<file path="src/rtl/alarm_pkg.sv">
// Shared types and constants for the alarm controller: state encoding, BCD limits, timer width.
// Declarations only; no latency or flow control of its own.
package alarm_pkg;

  localparam int CNT_W = 9;

  typedef enum logic [1:0] {
    DISARMED = 2'd0,
    ARMED    = 2'd1,
    RINGING  = 2'd2,
    SNOOZING = 2'd3
  } state_t;

  typedef struct packed {
    logic [3:0] hr_t;
    logic [3:0] hr_o;
    logic [3:0] mn_t;
    logic [3:0] mn_o;
  } bcd_time_t;

  localparam logic [3:0] HR_T_MAX    = 4'd2;
  localparam logic [3:0] HR_O_MAX    = 4'd9;
  localparam logic [3:0] HR_O_MAX_20 = 4'd3;
  localparam logic [3:0] MN_T_MAX    = 4'd5;
  localparam logic [3:0] MN_O_MAX    = 4'd9;

  // Legal 24h wall-clock time: 00:00 .. 23:59 with every digit in BCD range.
  function automatic logic bcd_time_ok(input bcd_time_t t);
    logic hr_ok;
    if (t.hr_t < HR_T_MAX)
      hr_ok = (t.hr_o <= HR_O_MAX);
    else
      hr_ok = (t.hr_t == HR_T_MAX) && (t.hr_o <= HR_O_MAX_20);
    return hr_ok && (t.mn_t <= MN_T_MAX) && (t.mn_o <= MN_O_MAX);
  endfunction

endpackage

</file>
<file path="src/rtl/alarm_if.sv">
// Time/control inputs and ring/status outputs of the alarm controller.
// Levels and single-cycle pulses only; no handshake, the controller never stalls.
interface alarm_if;
  import alarm_pkg::*;

  logic       sec_tick;
  logic [3:0] hr_t;
  logic [3:0] hr_o;
  logic [3:0] mn_t;
  logic [3:0] mn_o;
  logic       alarm_en;
  logic       set_load;
  logic [3:0] set_hr_t;
  logic [3:0] set_hr_o;
  logic [3:0] set_mn_t;
  logic [3:0] set_mn_o;
  logic       stop;
  logic       snooze;
  logic       ring;
  logic       armed;
  state_t     state_o;
  logic [1:0] snooze_left;
  logic       set_err;

  modport master (
    output sec_tick, hr_t, hr_o, mn_t, mn_o, alarm_en, set_load,
           set_hr_t, set_hr_o, set_mn_t, set_mn_o, stop, snooze,
    input  ring, armed, state_o, snooze_left, set_err
  );

  modport slave (
    input  sec_tick, hr_t, hr_o, mn_t, mn_o, alarm_en, set_load,
           set_hr_t, set_hr_o, set_mn_t, set_mn_o, stop, snooze,
    output ring, armed, state_o, snooze_left, set_err
  );

endinterface

</file>
<file path="src/rtl/alarm_sec_timer.sv">
// Saturating second counter with clear/enable and a terminal-count compare on the next value.
// hit is combinational in the enable cycle; no backpressure, clr beats en.
module alarm_sec_timer
  import alarm_pkg::*;
(
  input  logic             clk,
  input  logic             reset,
  input  logic             clr,
  input  logic             en,
  input  logic [CNT_W-1:0] term,
  output logic             hit
);

  logic [CNT_W-1:0] cnt;
  logic [CNT_W-1:0] cnt_inc;

  assign cnt_inc = (cnt == '1) ? cnt : cnt + CNT_W'(1);
  assign hit     = en && (cnt_inc == term);

  always_ff @(posedge clk) begin
    if (reset)
      cnt <= '0;
    else if (clr)
      cnt <= '0;
    else if (en)
      cnt <= cnt_inc;
  end

endmodule

</file>
<file path="src/rtl/alarm_ctrl.sv">
// Alarm controller: stored alarm time, edge-triggered match, arm/ring/snooze FSM with timed ring and snooze.
// Outputs registered, 1 cycle after the causing input; no backpressure, every input is acted on.
module alarm_ctrl
  import alarm_pkg::*;
#(
  parameter int unsigned RING_SECS   = 60,
  parameter int unsigned SNOOZE_SECS = 300,
  parameter int unsigned MAX_SNOOZE  = 3
) (
  input  logic    clk,
  input  logic    reset,
  alarm_if.slave  bus
);

  localparam logic [CNT_W-1:0] RING_TERM   = CNT_W'(RING_SECS);
  localparam logic [CNT_W-1:0] SNOOZE_TERM = CNT_W'(SNOOZE_SECS);
  localparam logic [1:0]       SNOOZE_MAX  = 2'(MAX_SNOOZE);

  state_t           state;
  state_t           state_nxt;
  logic [1:0]       used;
  logic [1:0]       used_nxt;
  bcd_time_t        alarm_q;
  bcd_time_t        now;
  bcd_time_t        set_val;
  logic             match;
  logic             match_q;
  logic             trigger;
  logic             set_ok;
  logic             load;
  logic             cnt_clr;
  logic             cnt_en;
  logic             cnt_hit;
  logic [CNT_W-1:0] cnt_term;
  logic             ring_q;
  logic             set_err_q;
  logic             set_err_nxt;
  logic [1:0]       snooze_left_q;

  assign now     = {bus.hr_t, bus.hr_o, bus.mn_t, bus.mn_o};
  assign set_val = {bus.set_hr_t, bus.set_hr_o, bus.set_mn_t, bus.set_mn_o};
  assign set_ok  = bcd_time_ok(set_val);
  assign match   = (now == alarm_q);
  // Firing needs a rising match so arming or stopping inside the alarm minute stays quiet.
  assign trigger = match && !match_q;

  assign cnt_term = (state == SNOOZING) ? SNOOZE_TERM : RING_TERM;

  alarm_sec_timer u_timer (
    .clk   (clk),
    .reset (reset),
    .clr   (cnt_clr),
    .en    (cnt_en),
    .term  (cnt_term),
    .hit   (cnt_hit)
  );

  always_ff @(posedge clk) begin
    if (reset)
      state <= DISARMED;
    else
      state <= state_nxt;
  end

  // One action per cycle, taken in strict priority order.
  always_comb begin
    state_nxt   = state;
    used_nxt    = used;
    cnt_clr     = 1'b0;
    cnt_en      = 1'b0;
    load        = 1'b0;
    set_err_nxt = 1'b0;
    if (!bus.alarm_en) begin
      state_nxt = DISARMED;
      cnt_clr   = 1'b1;
      used_nxt  = '0;
    end else if (bus.set_load && set_ok) begin
      load = 1'b1;
      if (state != DISARMED) begin
        state_nxt = ARMED;
        cnt_clr   = 1'b1;
        used_nxt  = '0;
      end
    end else if (bus.set_load) begin
      set_err_nxt = 1'b1;
    end else if (bus.stop && (state == RINGING || state == SNOOZING)) begin
      state_nxt = ARMED;
      cnt_clr   = 1'b1;
      used_nxt  = '0;
    end else if (bus.snooze && state == RINGING && used < SNOOZE_MAX) begin
      state_nxt = SNOOZING;
      used_nxt  = used + 2'd1;
      cnt_clr   = 1'b1;
    end else if (bus.sec_tick && state == RINGING) begin
      cnt_en = 1'b1;
      if (cnt_hit) begin
        state_nxt = ARMED;
        cnt_clr   = 1'b1;
        used_nxt  = '0;
      end
    end else if (bus.sec_tick && state == SNOOZING) begin
      cnt_en = 1'b1;
      if (cnt_hit) begin
        state_nxt = RINGING;
        cnt_clr   = 1'b1;
      end
    end else if (state == ARMED && trigger) begin
      state_nxt = RINGING;
      cnt_clr   = 1'b1;
      used_nxt  = '0;
    end else if (state == DISARMED) begin
      state_nxt = ARMED;
    end
  end

  always_ff @(posedge clk) begin
    if (reset) begin
      used          <= '0;
      alarm_q       <= '0;
      match_q       <= 1'b0;
      ring_q        <= 1'b0;
      set_err_q     <= 1'b0;
      snooze_left_q <= '0;
    end else begin
      used          <= used_nxt;
      match_q       <= match;
      ring_q        <= (state_nxt == RINGING);
      set_err_q     <= set_err_nxt;
      snooze_left_q <= SNOOZE_MAX - used_nxt;
      if (load)
        alarm_q <= set_val;
    end
  end

  assign bus.ring        = ring_q;
  assign bus.armed       = (state != DISARMED);
  assign bus.state_o     = state;
  assign bus.snooze_left = snooze_left_q;
  assign bus.set_err     = set_err_q;

endmodule

</file>
<file path="src/flat_wrapper.sv">
// flat-port wrapper written by rule: the top's interface ports become plain ports
module alarm_ctrl_flat import alarm_pkg::*;
#(
  parameter int unsigned RING_SECS   = 60,
  parameter int unsigned SNOOZE_SECS = 300,
  parameter int unsigned MAX_SNOOZE  = 3
)
  (clk, reset, bus_sec_tick, bus_hr_t, bus_hr_o, bus_mn_t, bus_mn_o, bus_alarm_en, bus_set_load, bus_set_hr_t, bus_set_hr_o, bus_set_mn_t, bus_set_mn_o, bus_stop, bus_snooze, bus_ring, bus_armed, bus_state_o, bus_snooze_left, bus_set_err);
  alarm_if bus_i ();
  input  logic clk;
  input  logic reset;
  input wire logic [$bits(bus_i.sec_tick)-1:0] bus_sec_tick;
  input wire logic [$bits(bus_i.hr_t)-1:0] bus_hr_t;
  input wire logic [$bits(bus_i.hr_o)-1:0] bus_hr_o;
  input wire logic [$bits(bus_i.mn_t)-1:0] bus_mn_t;
  input wire logic [$bits(bus_i.mn_o)-1:0] bus_mn_o;
  input wire logic [$bits(bus_i.alarm_en)-1:0] bus_alarm_en;
  input wire logic [$bits(bus_i.set_load)-1:0] bus_set_load;
  input wire logic [$bits(bus_i.set_hr_t)-1:0] bus_set_hr_t;
  input wire logic [$bits(bus_i.set_hr_o)-1:0] bus_set_hr_o;
  input wire logic [$bits(bus_i.set_mn_t)-1:0] bus_set_mn_t;
  input wire logic [$bits(bus_i.set_mn_o)-1:0] bus_set_mn_o;
  input wire logic [$bits(bus_i.stop)-1:0] bus_stop;
  input wire logic [$bits(bus_i.snooze)-1:0] bus_snooze;
  output wire logic [$bits(bus_i.ring)-1:0] bus_ring;
  output wire logic [$bits(bus_i.armed)-1:0] bus_armed;
  output wire logic [$bits(bus_i.state_o)-1:0] bus_state_o;
  output wire logic [$bits(bus_i.snooze_left)-1:0] bus_snooze_left;
  output wire logic [$bits(bus_i.set_err)-1:0] bus_set_err;
  assign bus_i.sec_tick = bus_sec_tick;
  assign bus_i.hr_t = bus_hr_t;
  assign bus_i.hr_o = bus_hr_o;
  assign bus_i.mn_t = bus_mn_t;
  assign bus_i.mn_o = bus_mn_o;
  assign bus_i.alarm_en = bus_alarm_en;
  assign bus_i.set_load = bus_set_load;
  assign bus_i.set_hr_t = bus_set_hr_t;
  assign bus_i.set_hr_o = bus_set_hr_o;
  assign bus_i.set_mn_t = bus_set_mn_t;
  assign bus_i.set_mn_o = bus_set_mn_o;
  assign bus_i.stop = bus_stop;
  assign bus_i.snooze = bus_snooze;
  assign bus_ring = bus_i.ring;
  assign bus_armed = bus_i.armed;
  assign bus_state_o = bus_i.state_o;
  assign bus_snooze_left = bus_i.snooze_left;
  assign bus_set_err = bus_i.set_err;
  alarm_ctrl #(.RING_SECS(RING_SECS), .SNOOZE_SECS(SNOOZE_SECS), .MAX_SNOOZE(MAX_SNOOZE)) u_core (.clk(clk), .reset(reset), .bus(bus_i));
endmodule
</file>
<file path="config.mk">
export PLATFORM = ihp-sg13g2
export DESIGN_NAME = alarm_ctrl_flat
export DESIGN_NICKNAME = d
export VERILOG_FILES = /design/src/rtl/alarm_pkg.sv /design/src/rtl/alarm_if.sv /design/src/rtl/alarm_sec_timer.sv /design/src/rtl/alarm_ctrl.sv /design/src/flat_wrapper.sv
export SDC_FILE = /design/constraint.sdc
export NUM_CORES = 1
export LEC_CHECK = 0
export BUFFER_PORTS_ARGS = -buffer_cell sg13g2_buf_4
export CORE_MARGIN = 18
export CORE_UTILIZATION = 55
export DETAILED_ROUTE_END_ITERATION = 12
export PLACE_DENSITY_LB_ADDON = 0.25
export SLEW_MARGIN = 15
export SYNTH_ARGS = -nofsm -noshare
export SYNTH_HDL_FRONTEND = slang
export SYNTH_HIERARCHICAL = 1
export SYNTH_SLANG_ARGS = --single-unit
</file>
<file path="constraint.sdc">
create_clock -name clk -period 2.4 [get_ports clk]
set_input_delay 0.24 -clock clk [delete_from_list [all_inputs] [get_ports clk]]
set_output_delay 0.24 -clock clk [all_outputs]
set_load 0.02 [all_outputs]
</file>
After elaboration in Yosys (flattened, before gate mapping) --
Cells that the tools add are included.
Word-level totals: logic and storage cells 92, bits of input ports 39, flip-flop bits (word level) 34
Operators by class: muxes and demuxes 45, equal/unequal tests 8, bitwise logic cells 1, magnitude comparators 6, reductions and logical operators 18, $add $sub $neg 3
Operators with widths (number):
- $mux W2 | 22
- $mux W1 | 21
- $mux W9 | 2
- $eq A16 B16 Y1 | 1
- $logic_and A1 B1 Y1 | 12
- $add A9 B1 Y9 const B | 1
- $eq A9 B9 Y1 | 1
- $eq A9 B9 Y1 const B | 1
- $le A4 B4 Y1 const B | 2
- $eq A2 B2 Y1 const B | 3
- $eq A4 B2 Y1 const B | 1
- $le A4 B2 Y1 const B | 1
- $le A4 B3 Y1 const B | 1
- $lt A4 B2 Y1 const B | 1
- $reduce_or A3 Y1 | 1
- $add A2 B1 Y2 const B | 1
- $eq A2 B1 Y1 const B | 1
- $logic_not A2 Y1 | 1
- $lt A2 B2 Y1 const B | 1
- $reduce_bool A2 Y1 | 1
- $reduce_or A2 Y1 | 1
- $sub A2 B2 Y2 const A | 1
- $logic_not A1 Y1 | 1
- $logic_or A1 B1 Y1 | 1
- $not A1 Y1 | 1

Logic depth before layout (Yosys ltp) --
Gate-level depths: netlist of the first run.
word-level depth 19, depth in mapped cells 16, depth with buffers taken out 15

By module --
The synthesis of the first run kept the hierarchy.
By module, submodules not included:
- alarm_ctrl | seq. area each 1224.7 µm², times used 1, cells an instance 188, area an instance 2910.3 µm²
- alarm_sec_timer | seq. area each 440.9 µm², times used 1, cells an instance 111, area an instance 1487.7 µm²

Worst setup path after synthesis of the first run --
No wires, ideal clock.
path type reg-to-reg, from reg u_core.u_timer.cnt[1], to reg u_core.u_timer.cnt[1], slack 0.441 ns, library setup time 0.123 ns, stages on the path, launching flop included 17, path buffers 4, arrival time 1.836 ns, cell sequence dfrbpq_1 -> buf_8 -> and3_1 -> buf_4 -> and3_1 -> buf_4 -> mux2_2 -> a221oi_1 -> nand3_1 -> nor4_2 -> a21oi_1 -> o21ai_1 -> a221oi_1 -> o21ai_1 -> or2_1 -> buf_1 -> nor3_1
On the way: word-level cells in the longest chain between the ends 13
Ends and longest elaborated chain:
- start: declaration | line alarm_sec_timer.sv:14 | logic [CNT_W-1:0] cnt;
- start signal: assignment | line alarm_sec_timer.sv:26 | cnt <= cnt_inc;
- $add A9 B1 Y9 / $eq A9 B9 Y1 (equally long branches) | line alarm_sec_timer.sv:17 | assign cnt_inc = (cnt == '1) ? cnt : cnt + CNT_W'(1);
- $mux W9 (*) | line alarm_sec_timer.sv:17
- $eq A9 B9 Y1 (*) | line alarm_sec_timer.sv:18 | assign hit = en && (cnt_inc == term);
- $logic_and A1 B1 Y1 (*) | line alarm_sec_timer.sv:18
- net u_core.cnt_hit | line alarm_ctrl.sv:33 | logic cnt_hit;
- $mux W1 (*) | line alarm_ctrl.sv:96, alarm_ctrl.sv:103
- $mux W1 | line alarm_ctrl.sv:101 | end else if (bus.sec_tick && state == SNOOZING) begin
- $mux W1 (*) | line alarm_ctrl.sv:94 | end else if (bus.sec_tick && state == RINGING) begin
- $mux W1 (*) | line alarm_ctrl.sv:90 | end else if (bus.snooze && state == RINGING && used < SNOOZE_MAX) begin
- $mux W1 (*) | line alarm_ctrl.sv:86 | end else if (bus.stop && (state == RINGING || state == SNOOZING)) begin
- $mux W1 (*) | line alarm_ctrl.sv:84 | end else if (bus.set_load) begin
- $mux W1 (*) | line alarm_ctrl.sv:77 | end else if (bus.set_load && set_ok) begin
- $mux W1 (*) | line alarm_ctrl.sv:73 | if (!bus.alarm_en) begin
- net u_core.cnt_clr | line alarm_ctrl.sv:31 | logic cnt_clr;
- $reduce_or A2 Y1 (no line) (*)
Mark *: on every way through the listed nets, which the timed path passes. The rest lies on a longest branch. A chain may end at the register's enable or synchronous reset.

Final worst setup path of the first run --
from reg u_core.u_timer.cnt[2], to reg u_core.u_timer.cnt[7]
Same word-level chain as after synthesis.

==> results of run 1 <==
## metrics by stage
stage	instance area [um2]	worst slack, ps	std cells
floorplan	4810	441	356
global placement	5370	346	398
detailed placement	5370	237	398
CTS	5530	225	413
global route	5530	45.0	413
finish	5530	233	413
## cell type report
cell class	count	area (um2)	share of cell area (%)
Multi-Input combinational cell	231	2440	44.2
Sequential cell	34	1670	30.1
Timing Repair Buffer	56	733	13.2
Tie cell	60	435	7.87
Clock buffer	9	131	2.36
Inverter	17	92.5	1.67
Clock inverter	6	32.7	0.590
## kinds of logic (layout without fill, tap and decap cells)
| family | Yosys count | count (layout) | share of synthesized area [%] |
|---|---|---|---|
| muxes | 3 | 3 | 1.28 |
| AOI/OAI and AO/OA | 71 | 71 | 17.8 |
| other | 3 | 60 | 0.495 |
| and+or+nand+nor | 137 | 137 | 29.9 |
| xor gates and xnor gates | 20 | 20 | 6.60 |
| buffers and inverters | 31 | 88 | 6.06 |
| DFF | 34 | 34 | 37.9 |
## worst max path at each step
| stage | to | depth (start not counted) | slack (ps) |
|---|---|---|---|
| final | u_core/u_timer/cnt[7] | 12 | 230 |
| after global routing | u_core/u_timer/cnt[6] | 12 | 40 |
| after CTS | u_core/u_timer/cnt[1] | 12 | 230 |
| after detailed placement | u_core/u_timer/cnt[1] | 12 | 240 |
| after global placement | u_core/u_timer/cnt[3] | 12 | 350 |
| after floorplan | u_core/u_timer/cnt[1] | 16 | 440 |
## placed cells by master, fill, tap and decap left out, types with 11 or more instances in the layout
master,n
buf_1,11
inv_1,23
nor3_1,15
nand2_1,32
buf_4,54
nor2_1,11
nand3_1,16
tielo,17
and2_1,13
a21oi_1,22
dfrbpq_1,34
xnor2_1,18
o21ai_1,20
tiehi,43
a221oi_1,11
## worst max-delay path, delay by kind of cell (launching register included)
family           cells  cell delay [ps]
AND/OR/NAND/NOR      6             1070
AO/OA/AOI/OAI        5              510
flip-flops           1              250
multiplexers         1              220
## state kept, by name, indices dropped and copies added (netlist names)
register                flops
u_core/alarm_q             16
u_core/bus.ring             1
u_core/bus.set_err          1
u_core/bus.snooze_left      2
u_core/bus.state_o          2
u_core/match_q              1
u_core/u_timer/cnt          9
u_core/used                 2
## where the power goes
| group | total, mW | internal (mW) | switching (mW) |
|---|---|---|---|
| logic | 0.104 | 0.0506 | 0.0529 |
| clock network | 0.281 | 0.145 | 0.136 |
| registers | 0.770 | 0.768 | 0.00173 |
## routing by layer
metal | GRT usage [%] | up-vias
Metal3 | 10.8 | 72
Metal2 | 22.7 | 1027
Metal5 | 0 | -
Metal1 | - | 1246
Metal4 | 0 | 2
==> metrics.txt, run 1 <==
CTS tree done; top-area cell type share of the netlist area 37.9%; worst rel slew slack 86.3%; WL final between 8000 and 9000 um; DRT iter0 DRCs 106; synthesized area ~4400 um2; placer congestion estimate 0.515; CP arrival approximately 2300 ps; MaxCap Viol Count 0; Final Power roughly 1.2 mW; Worst Setup Start Kind register; Hold Crit Start reset; Critical Path Max Stage Delay 250 ps; Setup Fix Bufs, Post-CTS 0; status completed; worst-case clock buffer depth 2; post_cts resized 0; DIE AREA 15700 um2; Setup crit end kind register; Hold Path Class input port to register; wire length on Metal4 333 um; crit path max-delay cell type dfrbpq_1; number of global-route vias before repair 2389; library cells used by synthesis 35; worst setup path startpoint u_core/u_timer/cnt[2]; top cells by area, synth dfrbpq_1, xnor2_1, nand2_1, a21oi_1, o21ai_1; CTS Buf Count 9; antenna violations before repair 0; Tightest Pin Transition about 340 ps; total grt overflow 0; area delta synth->final 25.8%; WL Metal2 4780 um; routed wl Metal3 roughly 3500 um; Post-DP HPWL a little over 7000 um; R2R Path Start u_core/u_timer/cnt[2]; Nets 448; worst reg-to-reg setup slack 230 ps; Ant. Diodes 0; Seq cells post-synth 34; final hold violation count 0; WL/cell roughly 21 um; fin crit share 90.3%; fillers 374; Global Route Usage Sum 7.99%; Synth Flop Type dfrbpq_1; Initial Util 57.0%; Setup Skew roughly 7.6 ps; Yosys warning count 5; Initial DRT Pass Iterations 4; Root Buffer buf_4; WP data required 2500 ps; I/O Buffers 45; vias 2347; H-tree levels 3; DIE HEIGHT 125 um; DRC violations left 0; Pleak 165 nW; sequential area share after synthesis a little under two fifths; Core Region 7720 um2; CTS Sinks 34; first-pass GRT wire length 14300 um; RSZ-0062 raised after global routing false; Hold Buf Count CTS 0; pwr dens roughly 210 nW/um2; Max VDD drop 2600 uV; worst hold path cell count 2; CP max FO 7; Post-synth top cells dfrbpq_1, nand2_1, a21oi_1, o21ai_1, xnor2_1; most common cell in the netlist dfrbpq_1; max frequency 462 MHz; max-fanout violation count 0; placement row count 23; critical path class register to register; Detail Route Antenna Nets 0; Worst R2R End u_core/u_timer/cnt[7]; Well Taps 0; worst skew pair latency 230 ps; FF-to-FF path depth 12; setup TNS 0 ps; Hold Slack 179 ps; pin count of the biggest net entering global routing 9; Top-Level Pins 46; final core utilization 71.7%; max-slew violations 0; Via density 5.68; highest metal used Metal5; CTS clk-pin slew, worst paths 40 ps; Avg Inst Size Synth 14.7 um2; hold endpoint u_core/bus.snooze_left[1]; share of cells above drive strength 1 19.6%; Die Wd approximately 130 um; Final min period 2170 ps; Final setup viols 0; crit-path cells and3_1, and3_1, mux2_2, a221oi_1, nand3_1, nor4_2, a21oi_1, o21ai_1, a221oi_1, o21ai_1, or2_1, nor3_1; Yosys top cell by area dfrbpq_1; synthesized instance count between 200 and 300
No activity file was read; power rests on OpenSTA's default activity.
==> run 2, diff against run 1 <==
--- a/config.mk
+++ b/config.mk
@@ -7,10 +7,10 @@
 export LEC_CHECK = 0
 export BUFFER_PORTS_ARGS = -buffer_cell sg13g2_buf_4
 export CORE_MARGIN = 18
-export CORE_UTILIZATION = 55
+export CORE_UTILIZATION = 57
 export DETAILED_ROUTE_END_ITERATION = 12
-export PLACE_DENSITY_LB_ADDON = 0.25
-export SLEW_MARGIN = 15
+export PLACE_DENSITY = 0.81
+export SLEW_MARGIN = 10
 export SYNTH_ARGS = -nofsm -noshare
 export SYNTH_HDL_FRONTEND = slang
 export SYNTH_HIERARCHICAL = 1
==> metrics.txt, run 2 (same netlist as run 1, synthesis figures left out) <==
status completed; RSZ-0062 raised after global routing false; Tightest Pin Transition about 370 ps; total grt overflow 0; WL/cell about 21 um; Psw just under 200 uW; CP arrival 2310 ps; Detail Route Antenna Nets 0; Seq pwr share between 60% and 70%; Initial DRT Pass Iterations 4; placer congestion estimate 0.510; vias between 2000 and 2500; CP max FO 7; Final min period 2210 ps; DIE HEIGHT 124 um; Pleak 151 nW; max reg flops 16; area delta synth->final 25.8%; Top-Level Pins 46; Setup Fix Bufs, Post-CTS 0; number of global-route vias before repair roughly 2400; setup TNS 0 ps; wire length on Metal4 289 um; Worst R2R End u_core/u_timer/cnt[7]; Multi-input gate area ~2400 um2; placement row count 23; DRC violations left 0; CP bufs+invs 0; Inst Count DP 398; pin count of the biggest net entering global routing 9; CTS clk-pin slew, worst paths 40 ps; crit path to u_core/u_timer/cnt[7]; FF/Latch Area 1670 um2; final core utilization roughly 73%; first-pass GRT wire length 14100 um; Well Taps 0; Worst path depth 12; delay-heaviest family, CP simple AND/OR/NAND/NOR gates; Biggest register u_core/alarm_q; fin crit share 92.2%; Initial Util approximately 58%; crit path max-delay cell type dfrbpq_1; Core Region 7600 um2; Combinational Power Share a little under 9%; Global Route Usage Sum 7.98%; Net Sw Frac roughly 17%; biggest regs u_core/alarm_q: 16 flops, u_core/u_timer/cnt: 9 flops; critical path class register to register; share of cells above drive strength 1 19.6%; WL Metal2 roughly 4800 um; most common cell after layout, fill and taps aside buf_4; Clk network pwr share 24.8%; max frequency 452 MHz; worst skew pair latency 220 ps; pwr dens 210 nW/um2; crit-path cells and3_1, and3_1, mux2_2, a221oi_1, nand3_1, nor4_2, a21oi_1, o21ai_1, a221oi_1, o21ai_1, or2_1, nor3_1; max-fanout violation count 0; Max VDD drop about 1800 uV; R2R Path Start u_core/u_timer/cnt[2]; WP data required 2500 ps; max-slew violations 0; worst reg-to-reg setup slack 190 ps; worst setup path startpoint u_core/u_timer/cnt[2]; Critical Path Max Stage Delay 260 ps; CTS Buf Count 9; Setup crit end kind register; Post-DP HPWL between 6000 and 7000 um; I/O Buffers 45; Ant. Diodes 0; final hold violation count 0; CTS Sinks 34; Worst Setup Start Kind register; FF-to-FF path depth 12; Setup Skew 6.60 ps; DIE AREA 15300 um2; Root Buffer buf_4; DRT iter0 DRCs 154; Via density 5.67; WL final 8500 um; worst-case clock buffer depth 2; antenna violations before repair 0; final cell count without fillers 413; H-tree levels 3; Hold Buf Count CTS 0; CTS tree done; MaxCap Viol Count 0; fillers 391; commonest non-fill, non-tap cells in the layout buf_4, tiehi, dfrbpq_1; Die Wd 124 um; post_cts resized 0; worst rel slew slack 85.3%; routed wl Metal3 approximately 3400 um; P_int about 960 uW; Nets 448; Final setup viols 0; Hold Path Class input port to register
## run 2: cell counts in the layout (fill, tap and decap cells not counted)
Identical to the previous run, type by type.
## run 2: how the worst min path moves through the flow
stage | from | to | slack (ps) | depth (start not counted)
6_report | reset | u_core/bus.snooze_left[1] | 180 | 2
5_1_grt | bus_set_hr_o[1] | u_core/alarm_q[9] | 160 | 3
4_1_cts | reset | u_core/bus.snooze_left[1] | 170 | 2
3_5_place_dp | u_core/alarm_q[15] | u_core/alarm_q[15] | 280 | 1
3_3_place_gp | u_core/alarm_q[14] | u_core/alarm_q[14] | 280 | 1
2_1_floorplan | u_core/alarm_q[14] | u_core/alarm_q[14] | 260 | 1
## run 2: power groups by stage
stage               clock (mW)  combinational [mW]  sequential (mW)
detailed placement           0              0.0999            0.779
global route             0.316               0.113            0.769
global placement             0              0.0993            0.779
finish                   0.287               0.103            0.770
floorplan                    0              0.0454            0.780
CTS                      0.292               0.101            0.770
## run 2: layer usage
layer | global-route usage [%] | up-vias | part of all wire (%)
Metal1 | - | 1240 | -
Metal2 | 21.7 | 1031 | 56
Metal3 | 11.6 | 68 | 40
Metal4 | 0 | 4 | 3.4
Metal5 | 0 | - | 0.26
## run 2: layout make-up
type,count,share of cell area [%]
Clock inverter,6,0.590
Clock buffer,9,2.36
Tie cell,60,7.87
Inverter,17,1.67
Timing Repair Buffer,56,13.2
Sequential cell,34,30.1
Multi-Input combinational cell,231,44.2
## run 2: metrics by stage
step	power, mW	area (um2)	hold slack [ps]	worst slack (ps)
floorplan	0.825	4810	265	441
global placement	0.878	5370	277	298
detailed placement	0.879	5370	279	223
CTS	1.16	5530	168	207
global route	1.20	5530	161	36.5
finish	1.16	5530	175	188
==> run 3, diff against run 2 <==
--- a/config.mk
+++ b/config.mk
@@ -10,6 +10,7 @@
 export CORE_UTILIZATION = 57
 export DETAILED_ROUTE_END_ITERATION = 12
 export PLACE_DENSITY = 0.81
+export RECOVER_POWER = 50
 export SLEW_MARGIN = 10
 export SYNTH_ARGS = -nofsm -noshare
 export SYNTH_HDL_FRONTEND = slang
==> metrics.txt, run 3 (same netlist as run 1, synthesis figures left out) <==
status completed; max-slew violations 0; Max VDD drop 1720 uV; Net Sw Frac roughly 17%; Nets 448; Setup crit end kind register; fin crit share between 90 and 100%; most common cell after layout, fill and taps aside buf_4; delay-heaviest family, CP simple AND/OR/NAND/NOR gates; DRT iter0 DRCs 153; first-pass GRT wire length approximately 14000 um; antenna violations before repair 0; FF/Latch Area 1670 um2; Initial DRT Pass Iterations 4; Multi-input gate area 2390 um2; critical path class register to register; worst setup path startpoint u_core/u_timer/cnt[2]; Root Buffer buf_4; Worst Setup Start Kind register; Top-Level Pins 46; CP max FO 7; total grt overflow 0; max frequency 450 MHz; placement row count 23; Via density 5.72; pwr dens 213 nW/um2; max-fanout violation count 0; DRC violations left 0; WL final 8480 um; R2R Path Start u_core/u_timer/cnt[2]; worst skew pair latency 220 ps; CTS Buf Count 9; Psw 193 uW; worst hold path cell count 2; Post-DP HPWL ~6800 um; Setup Skew 4.96 ps; Combinational Power Share 8.5%; P_int 960 uW; commonest non-fill, non-tap cells in the layout buf_4, tiehi, nand2_1; I/O Buffers between 40 and 50; DIE AREA 15300 um2; H-tree levels 3; Ant. Diodes 0; post_cts resized 0; Pleak 153 nW; Well Taps 0; WL/cell between 20 and 25 um; pin count of the biggest net entering global routing 9; Hold Path Class input port to register; CP bufs+invs 0; Worst R2R End u_core/bus.snooze_left[1]; Core Region 7600 um2; RSZ-0062 raised after global routing false; Seq pwr share 66.8%; Hold Crit Start reset; Final setup viols 0; worst reg-to-reg setup slack ~180 ps; final core utilization 71.3%; placer congestion estimate 0.510; setup TNS 0 ps; WP data required 2480 ps; biggest regs u_core/alarm_q: 16 flops, u_core/u_timer/cnt: 9 flops; Setup Fix Bufs, Post-CTS 0; Global Route Usage Sum under 10%; Detail Route Antenna Nets 0; Hold Buf Count CTS 0; Critical Path Max Stage Delay roughly 260 ps; fillers 404; crit-path cells and3_1, and3_1, mux2_2, a221oi_1, nand3_1, nor4_2, nand3_1, o21ai_1, a221oi_1, a221oi_1; Die Wd 124 um; share of cells above drive strength 1 15.0%; DIE HEIGHT 124 um; Final min period 2220 ps; final hold violation count 0; Tightest Pin Transition 678 ps; worst-case clock buffer depth 2; Clk network pwr share between 20% and 30%; CTS tree done; CTS clk-pin slew, worst paths about 40 ps; number of global-route vias before repair 2402; worst rel slew slack about 73%; crit path max-delay cell type dfrbpq_1; CTS Sinks 34; CP arrival 2300 ps; area delta synth->final 23.2%; Most common cell on crit path a221oi_1; Biggest register u_core/alarm_q; FF-to-FF path depth 10; Initial Util 57.9%; max reg flops 16; hold endpoint u_core/bus.snooze_left[1]; MaxCap Viol Count 0; vias 2361
## run 3: power by group through the flow
| stage | Sequential (mW) | Combinational, mW | Clock (mW) |
|---|---|---|---|
| final | 0.770 | 0.0980 | 0.285 |
| after global routing | 0.769 | 0.109 | 0.316 |
| after CTS | 0.770 | 0.101 | 0.292 |
| after detailed placement | 0.779 | 0.0999 | 0 |
| after global placement | 0.779 | 0.0993 | 0 |
| after floorplan | 0.780 | 0.0454 | 0 |
## run 3: routing by layer
layer / vias to the layer above / GRT usage (%) / wire length (um) / share of wire, %
Metal3: 58 / 11.6 / 3440 / 41
Metal2: 1058 / 21.7 / 4740 / 56
Metal1: 1240 / - / - / -
Metal4: 5 / 0 / 291 / 3.4
Metal5: - / 0 / 11 / 0.13
## run 3: worst max-delay path by stage
| stage | endpoint | slack [ps] | cells after the start |
|---|---|---|---|
| 2_1_floorplan | u_core/u_timer/cnt[1] | 440 | 16 |
| 3_3_place_gp | u_core/u_timer/cnt[6] | 300 | 12 |
| 3_5_place_dp | u_core/u_timer/cnt[7] | 220 | 12 |
| 4_1_cts | u_core/u_timer/cnt[7] | 210 | 12 |
| 5_1_grt | u_core/u_timer/cnt[7] | 30 | 12 |
| 6_report | u_core/bus.snooze_left[1] | 180 | 10 |
## run 3: layout make-up
class / count / share of cell area (%)
tie cells: 60 / 8.04
clock inverters: 6 / 0.603
multi-input cells: 231 / 44.0
flip-flops and latches: 34 / 30.7
clock buffers: 9 / 2.41
repair buffers: 56 / 12.5
inverters: 17 / 1.71
## run 3: through the flow
step           hold slack (ps)  total power, mW  cell area, um2  setup WS (ps)  std cells
2_1_floorplan              265            0.825            4810            441        356
3_3_place_gp               277            0.878            5370            298        398
3_5_place_dp               279            0.879            5370            223        398
4_1_cts                    168             1.16            5530            207        413
5_1_grt                    161             1.19            5420           33.9        413
6_report                   178             1.15            5420            180        413
